### src/rtl/chacha_pkg.sv
// Shared ChaCha20 block-layout types and constants.
package chacha_pkg;

  typedef logic [31:0] word_t;

  localparam int BLOCK_BYTES     = 64;
  localparam int WORDS_PER_BLOCK = 16;
  localparam int BYTES_PER_WORD  = 4;

  typedef enum logic {
    FILL = 1'b0,
    HOLD = 1'b1
  } packer_state_t;

endpackage

### src/rtl/block_packer.sv
// Byte-stream to 4x4 word matrix packer (ChaCha20 block layout).
//
//   state | meaning
//   ------+-----------------------------------------------------------
//   FILL  | accepting bytes; each byte lands at the next little-endian lane
//   HOLD  | block complete or flushed; presented until out_ready
//
// Byte i lands in word i>>2, lane i[1:0]; word w sits at outdata[w>>2][w&3].
// The matrix is cleared on release, so a partial block's unfilled bytes read
// as zero without any masking on the output side.
module block_packer
  import chacha_pkg::*;
#(
  parameter int DATA_SIZE = 8,
  parameter int ROWS      = 4,
  parameter int COLS      = 4
) (
  input  logic                              clk,
  input  logic                              rst,
  input  logic [DATA_SIZE-1:0]              in_byte,
  input  logic                              in_valid,
  input  logic                              in_last,
  output logic                              in_ready,
  output word_t [ROWS-1:0][COLS-1:0]        outdata,
  output logic                              out_valid,
  input  logic                              out_ready,
  output logic [6:0]                        out_count,
  output logic                              out_last
);

  localparam logic [6:0] COUNT_FULL = 7'(BLOCK_BYTES);

  packer_state_t             r_state;
  logic [6:0]                r_count;
  logic                      r_last;
  word_t [ROWS-1:0][COLS-1:0] r_mat;

  logic [6:0] w_count_nxt;
  logic [1:0] w_row;
  logic [1:0] w_col;
  logic [4:0] w_lsb;
  logic       w_close;

  // Decode the write position of the next byte from the running count.
  always_comb begin
    w_count_nxt = r_count + 7'd1;
    w_row       = r_count[5:4];
    w_col       = r_count[3:2];
    w_lsb       = {r_count[1:0], 3'b000};
    w_close     = (w_count_nxt == COUNT_FULL) || in_last;
  end

  // Fill/hold sequencing, byte-lane writes and the release clear.
  always_ff @(posedge clk) begin
    if (rst) begin
      r_state <= FILL;
      r_count <= '0;
      r_last  <= 1'b0;
      r_mat   <= '0;
    end else begin
      case (r_state)
        FILL: begin
          if (in_valid) begin
            r_mat[w_row][w_col][w_lsb +: 8] <= in_byte[7:0];
            r_count <= w_count_nxt;
            if (w_close) begin
              r_state <= HOLD;
              r_last  <= in_last;
            end
          end
        end
        HOLD: begin
          if (out_ready) begin
            r_state <= FILL;
            r_count <= '0;
            r_last  <= 1'b0;
            r_mat   <= '0;
          end
        end
      endcase
    end
  end

  // Outputs come straight from state registers; no input reaches them combinationally.
  always_comb begin
    in_ready  = (r_state == FILL);
    out_valid = (r_state == HOLD);
    outdata   = r_mat;
    out_count = r_count;
    out_last  = r_last;
  end

endmodule

### config.mk
export PLATFORM = asap7
export DESIGN_NAME = block_packer
export DESIGN_NICKNAME = d
export VERILOG_FILES = /design/src/rtl/chacha_pkg.sv /design/src/rtl/block_packer.sv
export SDC_FILE = /design/constraint.sdc
export NUM_CORES = 1
export LEC_CHECK = 0
export BUFFER_PORTS_ARGS = -buffer_cell BUFx3_ASAP7_75t_R
export CAP_MARGIN = 15
export CORE_ASPECT_RATIO = 1.75
export CORE_MARGIN = 2
export CORE_UTILIZATION = 50
export CORNER = BC
export DETAILED_ROUTE_END_ITERATION = 10
export PLACE_DENSITY = 0.74
export SLEW_MARGIN = 20
export SYNTH_ARGS = -nofsm -noshare
export SYNTH_HDL_FRONTEND = slang
export SYNTH_SLANG_ARGS = --single-unit
### constraint.sdc
# times in ps, capacitances in fF
create_clock -name clk -period 280 [get_ports clk]
set_clock_uncertainty 10 [all_clocks]
set_input_delay 14 -clock clk [delete_from_list [all_inputs] [get_ports clk]]
set_output_delay 14 -clock clk [all_outputs]
set_load 2 [all_outputs]
After elaboration in Yosys (flattened, before gate mapping)
Index checks and enable logic that the tools add are counted.

operators by class
  reduce and logical (&&, ||, !) cells = 5
  muxes and demuxes = 19
  shift operators = 2
  bitwise gates (word level) = 1
  equality and inequality tests = 4
  $lt $le $gt $ge = 4
  $add $sub $neg = 2

operator list
  cell                                                                                  number
  512-bit 2-to-1 mux                                                                    2
  512-bit case mux with 2 select lines                                                  1
  512-bit bitwise mux                                                                   1
  128-bit demux with 2-bit select                                                       1
  128-bit 2-to-1 mux                                                                    1
  32-bit demux with 2-bit select                                                        1
  32-bit 2-to-1 mux                                                                     1
  8-bit by 7-bit variable shift with 32-bit output (first input constant)               1
  8-bit by 7-bit indexed part select with 32-bit output                                 1
  7-bit 2-to-1 mux                                                                      2
  7-bit case mux with 2 select lines                                                    1
  7-bit by 1-bit adder with 7-bit output (second input constant)                        1
  7-bit equality test (second input constant)                                           1
  5-bit negator with 7-bit output                                                       1
  2-bit by 3-bit < comparator with 1-bit output (second input constant)                 2
  1-bit 2-to-1 mux                                                                      6
  2-bit by 1-bit greater-or-equal comparator with 1-bit output (second input constant)  2
  2-bit inequality test (second input constant)                                         2
  1-bit case mux with 2 select lines                                                    2
  3-bit AND reduction                                                                   1
  1-bit logical AND                                                                     2
  2-bit by 1-bit inequality test with 1-bit output (second input constant)              1
  2-bit AND reduction                                                                   1
  1-bit logical OR                                                                      1
  1-bit inverter                                                                        1

storage, ports and cells
  input port bits = 13
  word-level logic and storage cells = 56
  flip-flop bits (word level) = 521
  output and inout port bits = 522

Logic depth before layout (Yosys ltp)
Gate-level depths: netlist of run 1.

  depth in word-level cells = 9
  depth in mapped cells = 7
  gate-level depth less buffers = 4

Least setup slack after synthesis of run 1
Ideal clock, no wire load.

  path type = register to register
  from = reg r_state (netlist: out_valid)
  to = reg r_mat, in the netlist outdata[421]
  path slack = 67.0 ps
  data arrival time = 188.0 ps
  stages on the path, launching flop included = 7
  setup time = 15.1 ps
  period minus slack after synthesis = 213.0 ps
  cells stage by stage = DFFHQNx1 > AND2x2 > BUFx3 > BUFx3 > BUFx2 > AND5x1 > OA21x2

between the ends
  longest elaborated chain between the ends = 3
  elaborated cells between the ends (all ways) = 5
  classes of those cells = eq/ne (2); mux (1); bitwise (1); reduce/logical (1)

ends and longest elaborated chain
  item                                    RTL line            source
  start, declared                         block_packer.sv:33  packer_state_t r_state;
  start signal, assigned                  block_packer.sv:56  r_state <= FILL;
  start signal, assigned                  block_packer.sv:67  r_state <= HOLD;
  start signal, assigned                  block_packer.sv:74  r_state <= FILL;
  1-bit inverter                          -
  2-bit inequality test (no source line)  -
  2-bit AND reduction (no source line)    -
  end signal, assigned by index           block_packer.sv:64  r_mat[w_row][w_col][w_lsb +: 8] <= in_byte[7:0];
  end, declared                           block_packer.sv:36  word_t [ROWS-1:0][COLS-1:0] r_mat;

Several ways; a longest one is shown, not always the timed one.
A chain may end at the register's enable or synchronous reset.

Worst setup path after layout of run 1
  from = reg r_state (netlist: out_valid)
  to = reg r_mat, in the netlist outdata[408]

The elaborated chain is that of the path after synthesis.

==> flow_summary.yaml, run 1 <==
setup_path:
  cp-start-kind: "register"
  rrSetupSlack_ps: -23
  crit_path_end_kind: "register"
  ff2ff_path_depth: 5
  worstSetupPathType: "register to register"
  critPathLaunch: "out_valid"
  crit_required_ps: 337
  worstPathArrival_ps: 361
  rr_endpoint: "outdata[408]"
  crit_path_end: "outdata[408]"
  cp_max_fo: 112
  reg2reg_from: "out_valid"
final_layout:
  final_cell_mix: "BUFx3, INVx1, DFFHQNx1, NAND2x1, OR3x1"
  final_area_um2: 421
  antenna-diode-count: 0
  fin_util_pct: 57.9
  mostFrequentLayoutCell: "BUFx3"
  nets: 3400
  drive_gt1_share_pct: 37.4
  stdcell_count: 3667
  area_growth_pct: 14.6
sta:
  slew_viol_final: 0
  layout_setup_ws_ps: -23.4
  rsz0062_at_grt: "no"
  post-route-period-util_pct: 108
  max_freq_mhz: 3300
  setup_viol: 47
  hold_slack_ps: 3.59
  final.min_clock_period_ps: 303
  slew_headroom_pct: 27.1
  tightest_slew_ps: 233
  hold_viol_final: 0
global_routing:
  use_m4_pct: 5.87
  grt_max_degree: 113
  m3_usage_pct: 26.2
  gr-total-overflow: 0
  grt_pass1_wl_um: 16100
  grt.total_usage_pct: 13.1
  grt_use_m2_pct: 30.0
  grt_pass1_vias: 25800
  grt.busiest_layer: "M2"
cts:
  clk_path_buf_depth: 3
  cts_buffers: 25
  post_cts_resized: 0
  clock-sinks: 521
  clkTransAtPathRegs_ps: 16
  clk_latency_ps: 75
  cts-root-buf: "BUFx8"
  cts_tree: "built"
  htree_num_levels: 1
power_and_ir_drop:
  p_clk_share_pct: 39.1
  p_sw_share_pct: 24.5
  netSwitchingPower_w: 0.00126
  p_int_w: 0.00388
  p_leak_nw: 296
  irDropWorstVdd_mv: 9.35
  combPwrFrac_pct: 6.2
  power.density_nw_per_um2: 12200
  seq_power_share_pct: 54.7
floorplanning:
  die_x_um: 24.5
  initial_core_util_pct: 50.5
  core-area_um2: 727
  boundaryPins: 535
  chipHeight_um: 39.9
  rows: 132
  die_area_um2: 976
route:
  drt-initial-drc-count: 735
  route.detailed.drc: 0
  post_drt_wl_per_cell_um: 3.04
  finalWirelength_um: 11100
  vias: 29100
  first_pass_iters: 4
  avgViaCountPerCell: 7.94
  drtAntennaViolNets: 0
synthesis:
  ys_seq_area_share_pct: 41.3
  mappedNetlistArea_um2: 368
  synth.avg_cell_area_um2: 0.122
  synthSimpleGateAreaFrac_pct: 22.4
  synthCells: 3001
  synth_seq_cells: 521
  synth_compound_area_share_pct: 23.1
  ys_warn_count: 1
  synthAdderAreaFrac_pct: 0
  synth_comb_area_leader: "compound AO/OA/AOI/OAI gates"
  synthesis.nets: 3014
  synth.distinct_cells: 33
  synth_xor_area_share_pct: 0
placed_design:
  place_area_um2: 407
  dpl.cell_count: 3578
  io_buffer_count: 534
  gp_congestion: 0.585
  dp_hpwl_um: 7580
run_status:
  violations: "setup timing"
  status: "finished with violations"
job:
  max_cap_violations: 0
min_path:
  hold_path.class: "input port to register"
## routing by layer
| layer | wire length (um) | share of wire [%] |
|---|---|---|
| M6 | 2 | 0.018 |
| M4 | 1780 | 16 |
| M3 | 5230 | 47 |
| M2 | 3880 | 35 |
| M7 | 0 | 0 |
| M5 | 242 | 2.2 |
## synthesized netlist by cell type (all sizes together)
master    n  share of area, %
DFFHQN  521                41
AO21      5              0.12
NOR2     20              0.51
AND4     19              0.58
AND5     27               1.7
NOR3      2             0.087
OA21    244               6.8
OR3     265               6.3
AND2     15              0.36
OA211   226               7.2
OR2       1             0.024
OAI21     1             0.032
OR4      12              0.33
AO32      1             0.032
OR5       1             0.032
NAND2   265               6.3
AOI22     1             0.040
AND3    255               6.2
AOI21   261               8.3
OA33     16              0.63
BUF     312               6.8
INV     531               6.4
## flip-flops by register name, summed over array words and instances (netlist names)
register and count:
out_valid 1, out_last 1, outdata 512, out_count 7
## timing repair
action / in CTS / in global routing
hold buffers: 46 / 0
setup buffers: 0 / 0
endpoints found under the hold margin: 441 / 0
## cells by family (layout without fill, tap and decap cells)
kind of cell / Yosys count / after routing
and+or+nand+nor: 882 / 882
buffers and inverters: 843 / 1245
AOI/OAI and AO/OA: 755 / 755
DFF: 521 / 521
## area by class of cell
class / instances / area [um^2]
Clock buffer: 36 / 9.72
Clock inverter: 7 / 1.33
Fill cell: 3664 / 306
Inverter: 531 / 23.4
Multi-Input combinational cell: 1637 / 167
Sequential cell: 521 / 152
Tap cell: 264 / 7.70
Timing Repair Buffer: 671 / 59.7
## power groups by stage
stage | Clock (W) | Sequential, W | Combinational (W)
3_5_place_dp | 0 | 0.00291 | 0.000302
4_1_cts | 0.00201 | 0.00282 | 0.000320
5_1_grt | 0.00208 | 0.00281 | 0.000334
2_1_floorplan | 0 | 0.00291 | 0.000251
3_3_place_gp | 0 | 0.00291 | 0.000300
6_report | 0.00201 | 0.00281 | 0.000321
## per-stage QoR
stage | setup WS [ps] | power, W | setup TNS, ps
after floorplan | 67.0 | 0.00316 | 0
final | -23.4 | 0.00514 | -687
after CTS | 37.0 | 0.00515 | 0
after global placement | 41.7 | 0.00321 | 0
after detailed placement | 37.5 | 0.00322 | 0
after global routing | 5.59 | 0.00522 | 0
## worst max-delay path, cell delays in order, from the launching register on
cell and delay, ps:
DFFHQNx1 52, INVx2 24, NAND2x2 15, BUFx6f 26
OA211x2 77, OA21x2 19
## how the worst min path moves through the flow
| stage | startpoint | endpoint | depth (start not counted) |
|---|---|---|---|
| finish | rst | outdata[42] | 6 |
| CTS | in_byte[4] | outdata[228] | 4 |
| floorplan | out_ready | out_valid | 3 |
| detailed placement | out_ready | out_valid | 4 |
| global placement | out_ready | out_valid | 4 |
| global route | rst | outdata[42] | 6 |
Power figures use the tool's default switching activity.
==> run 2: changes to the inputs <==
Clock period 280 ps to 350 ps, I/O delays scaled along.
==> run 2 against run 1 <==
Design area fell by 0.95%. Global-route usage fell by 0.34 points. Total power fell by 19%. Via count fell by 1.3%. The flow now finishes without violations. Sequential share of layout area rose by 0.35 points. Cell count fell by 1.1%. Count of clock-buffer cells in the layout rose by 3. Utilization fell by 0.55 points.
==> flow_summary.yaml, run 2 (synthesis gave the netlist of run 1 again) <==
power_and_ir_drop:
  irDropWorstVdd_mv: 6.71
  p_leak_nw: 293
  power.total_w: 0.00414
  power.density_nw_per_um2: 9930
final_layout:
  nets: 3361
  drive_gt1_share_pct: 36.7
  antenna-diode-count: 0
  final_cell_mix: "BUFx3, INVx1, DFFHQNx1, NAND2x1, OR3x1"
  largest_reg_flops: 512
  stdcell_count: 3628
  area_growth_pct: 13.5
  mostFrequentLayoutCell: "BUFx3"
floorplanning:
  boundaryPins: 535
  rows: 132
  die_x_um: 24.5
  core-area_um2: 727
  die_area_um2: 976
  chipHeight_um: 39.9
  initial_core_util_pct: 50.5
sta:
  slew_headroom_pct: 15.1
  layout_setup_ws_ps: 77.3
  setup_viol: 0
  hold_slack_ps: 3.00
  fin_tns_setup_ps: 0
  hold_viol_final: 0
  post-route-period-util_pct: 77.9
  tightest_slew_ps: 272
  rsz0062_at_grt: "no"
  final.min_clock_period_ps: 273
  slew_viol_final: 0
  max_freq_mhz: 3670
placed_design:
  dpl.cell_count: 3549
  dp_hpwl_um: 7440
  gp_congestion: 0.578
  io_buffer_count: 534
  dp_slack_ps: 82.6
cts:
  ctsHoldBuffers: 37
  clk_latency_ps: 75
  clock-sinks: 521
  cts-root-buf: "BUFx8"
  clk_path_buf_depth: 3
  htree_num_levels: 1
  clkTransAtPathRegs_ps: 17
  cts_setup_buffers: 0
  cts_buffers: 24
  post_cts_resized: 0
  cts_tree: "built"
route:
  highest_layer: "M6"
  drtAntennaViolNets: 0
  wl_m2_um: 3790
  wl_m4_um: 1720
  wl_m3_um: 5100
  post_drt_wl_per_cell_um: 3.01
  drt-initial-drc-count: 748
  finalWirelength_um: 10900
  route.detailed.drc: 0
  vias: 28700
  avgViaCountPerCell: 7.92
  first_pass_iters: 4
global_routing:
  grt_pass1_wl_um: 15700
  grt_pass1_vias: 25400
  grt.total_usage_pct: 12.7
  gr-total-overflow: 0
  grt_max_degree: 95
setup_path:
  crit_path_end_kind: "register"
  worstPathArrival_ps: 334
  crit_required_ps: 411
  cp_max_fo: 48
  cp-start-kind: "register"
  worstSetupPathType: "register to register"
job:
  max_cap_violations: 0
run_status:
  status: "complete, no violations"
min_path:
  hold_path.class: "input port to register"
## run 2: final timing paths
path | start | endpoint | slack, ps | depth (start not counted)
setup / recovery | out_count[4] | outdata[371] | 77 | 6
setup reg to reg | out_count[4] | outdata[371] | 77 | 6
hold reg to reg | outdata[62] | outdata[62] | 35 | 2
hold / removal | in_byte[1] | outdata[281] | 3 | 4
## run 2: layer usage
metal / track usage [%] / vias to the layer above
M1: - / 10600
M2: 29.1 / 15600
M3: 25.2 / 2278
M4: 5.85 / 260
M5: 2.12 / 2
M6: 0 / 0
M7: 0 / -
## run 2: worst max-delay path, cell delays in order, from the launching register on
cell and delay, ps:
DFFHQNx1 45, BUFx3 29, INVx2 28, OR3x2 44
BUFx3 40, OA211x2 36, OA21x2 17
## run 2: metrics by stage
step	utilization, %	area [um^2]
3_5_place_dp	55.5	404
3_3_place_gp	55.5	404
6_report	57.3	417
5_1_grt	57.3	417
2_1_floorplan	-	368
4_1_cts	57.3	417
## run 2: cell type report
class / count / area [um^2]
clock buffers: 39 / 10.6
clock inverters: 3 / 0.292
fillers: 3695 / 310
inverters: 531 / 23.4
multi-input cells: 1637 / 167
flip-flops and latches: 521 / 152
well taps: 264 / 7.70
repair buffers: 633 / 55.9
## run 2: where the power goes
part	internal [W]	switching [W]
clock network	0.000861	0.000794
registers	0.00224	0.00000348
logic	0.0000515	0.000189
total	0.00316	0.000987
==> run 3: changes to the inputs <==
Settings changed: ABC_AREA set to 1, PLACE_DENSITY 0.74 to 0.77.
Clock period 350 ps to 230 ps, I/O delays scaled along.
==> run 3 against run 2 <==
Sequential power is 52% higher. Cell count is 8.7% higher. Critical endpoint is now outdata[245]. Count of clock-buffer cells in the layout is 3 lower.
==> flow_summary.yaml, run 3 <==
global_routing:
  grt_max_degree: 53
  grt.total_usage_pct: 12.9
  grt_pass1_wl_um: 16000
  m3_usage_pct: 26.4
  grt_pass1_vias: 25000
  gr-total-overflow: 0
  use_m4_pct: 5.17
  grt.busiest_layer: "M2"
  grt_use_m2_pct: 28.5
setup_path:
  critPathSlowestCell: "DFFHQNx1"
  ff2ff_path_depth: 7
  cp-start-kind: "register"
  reg2reg_from: "out_count[3]"
  crit_required_ps: 279
  worstPathArrival_ps: 279
  crit_buf_inv: 2
  critPathTopFamily: "compound AO/OA/AOI/OAI gates"
  cp_max_fo: 8
  crit_path_end_kind: "register"
  rrSetupSlack_ps: 0.2
  rr_endpoint: "outdata[245]"
  worstSetupPathType: "register to register"
  crit_chain: "BUFx3 > NOR2x2 > INVx2 > NOR2x2 > AOI21x1 > OAI21x1 > AOI21x1"
  cp_slowest_stage_delay_ps: 50
final_layout:
  area_growth_pct: 21.9
  final_area_um2: 461
  drive_gt1_share_pct: 28.2
  antenna-diode-count: 0
  nets: 3672
  largest_reg_flops: 512
  nFillCells: 3859
  final_cell_mix: "BUFx3, AOI21x1, INVx1, OAI21x1, DFFHQNx1"
  fin_util_pct: 61.6
  mostFrequentLayoutCell: "BUFx3"
sta:
  slew_viol_final: 0
  max_freq_mhz: 4350
  rsz0062_at_grt: "yes"
  post-route-period-util_pct: 99.9
  fin_tns_setup_ps: 0
  setup_viol: 0
  final.min_clock_period_ps: 230
  hold_viol_final: 0
  tightest_slew_ps: 135
  slew_headroom_pct: 57.7
synthesis:
  synth.distinct_cells: 24
  netlist.top_cell.by_area: "DFFHQNx1"
  ys.flop_type: "DFFHQNx1"
  synth.avg_cell_area_um2: 0.127
  synthesis.nets: 2993
  ys_warn_count: 1
  ys_seq_area_share_pct: 40.2
  synth_area_leaders: "DFFHQNx1, AOI21x1, OAI21x1"
  synth_seq_cells: 521
  mappedNetlistArea_um2: 378
  synthTopCellsByCount: "AOI21x1, DFFHQNx1, INVx1, OAI21x1, NAND2x1"
  synthCells: 2980
  async_flop_share_pct: 0
  synth.most_common_cell: "AOI21x1"
  synth_top_area_share_pct: 40.2
floorplanning:
  boundaryPins: 535
  die_x_um: 24.8
  chipHeight_um: 40.4
  die_area_um2: 1000
  initial_core_util_pct: 50.5
  rows: 134
  core-area_um2: 748
min_path:
  min_from: "in_valid"
  min_path_cells: 8
  holdPathEnd: "out_count[5]"
  hold_path.class: "input port to register"
route:
  drtAntennaViolNets: 0
  vias: 28700
  first_pass_iters: 4
  route.detailed.drc: 0
  finalWirelength_um: 11200
  drt-initial-drc-count: 450
  post_drt_wl_per_cell_um: 2.84
  avgViaCountPerCell: 7.27
cts:
  clk_path_buf_depth: 3
  clock-sinks: 521
  cts_buffers: 25
  clk_latency_ps: 79
  htree_num_levels: 1
  cts_tree: "built"
  cts-root-buf: "BUFx8"
  clkTransAtPathRegs_ps: 19
placed_design:
  place_area_um2: 436
  gp_congestion: 0.616
  dp_hpwl_um: 8400
  io_buffer_count: 534
run_status:
  status: "complete, no violations"
job:
  max_cap_violations: 0
power_and_ir_drop:
  p_leak_nw: 325
  irDropWorstVdd_mv: 11.6
  power.density_nw_per_um2: 14400
-- run 3: kinds of logic (layout without fill, tap and decap cells) --
group,after synthesis,in the layout,share of synthesized area [%]
AND/OR/NAND/NOR,621,621,15.1
AO/OA/AOI/OAI,1107,1107,34.2
flip-flops,521,521,40.2
buffers and inverters,731,1425,10.5
-- run 3: layer usage --
metal  share of wire, %  wire, um  up-vias
M7                    0         0        -
M4                   14      1530      321
M6                    0         0        0
M3                   49      5430     1979
M1                    -         -    10800
M5                  3.2       359        6
M2                   35      3870    15600
-- run 3: per-stage QoR --
step                      hold slack (ps)  instances  power [W]  setup WS, ps
after floorplan                      6.34       2980    0.00411          18.3
after global placement               21.2       3759    0.00430         -2.82
after detailed placement             21.5       3759    0.00430         -5.93
after CTS                           0.548       3890    0.00659         0.115
after global routing                 1.84       3942    0.00674         -2.37
final                                1.73       3942    0.00662         0.224
-- run 3: tightest hold or removal path: cells and delay by family --
family | cells | cell delay [ps]
AO/OA/AOI/OAI | 3 | 28
buffers and inverters | 3 | 35
AND/OR/NAND/NOR | 2 | 28
-- run 3: repair_timing --
action / 4_1_cts / 5_1_grt
cloned: 0 / 4
hold endpoints to repair: 518 / 0
setup endpoints to repair: 159 / 342
pin swaps: 18 / 19
setup buffers: 22 / 49
hold buffers: 67 / 0
-- run 3: worst max path at each step --
stage                       from  cells past startpoint  slack (ps)      endpoint
floorplan           out_count[0]                      7          18  outdata[152]
global placement    out_count[1]                      6          -3   outdata[90]
detailed placement  out_count[1]                      6          -6   outdata[90]
CTS                    out_valid                      4         0.1     out_valid
global route        out_count[3]                      7          -2  outdata[245]
finish              out_count[3]                      7         0.2  outdata[245]
-- run 3: area by class of cell --
type,instances,area [um^2],area share (%)
Tap cell,268,7.81,1.70
Timing Repair Buffer,841,80.2,17.4
Clock buffer,36,9.04,1.96
Inverter,541,24.4,5.30
Multi-Input combinational cell,1728,186,40.5
Clock inverter,6,0.758,0.165
Timing Repair inverter,1,0.0583,0.0127
Sequential cell,521,152,33.0
-- run 3: power breakdown --
| group | total [W] | leakage (nW) | internal (W) | switching [W] |
|---|---|---|---|---|
| Sequential | 0.00342 | 86.2 | 0.00342 | 0.00000516 |
| Clock | 0.00236 | 9.49 | 0.00112 | 0.00123 |
| Combinational | 0.000844 | 230 | 0.000241 | 0.000604 |
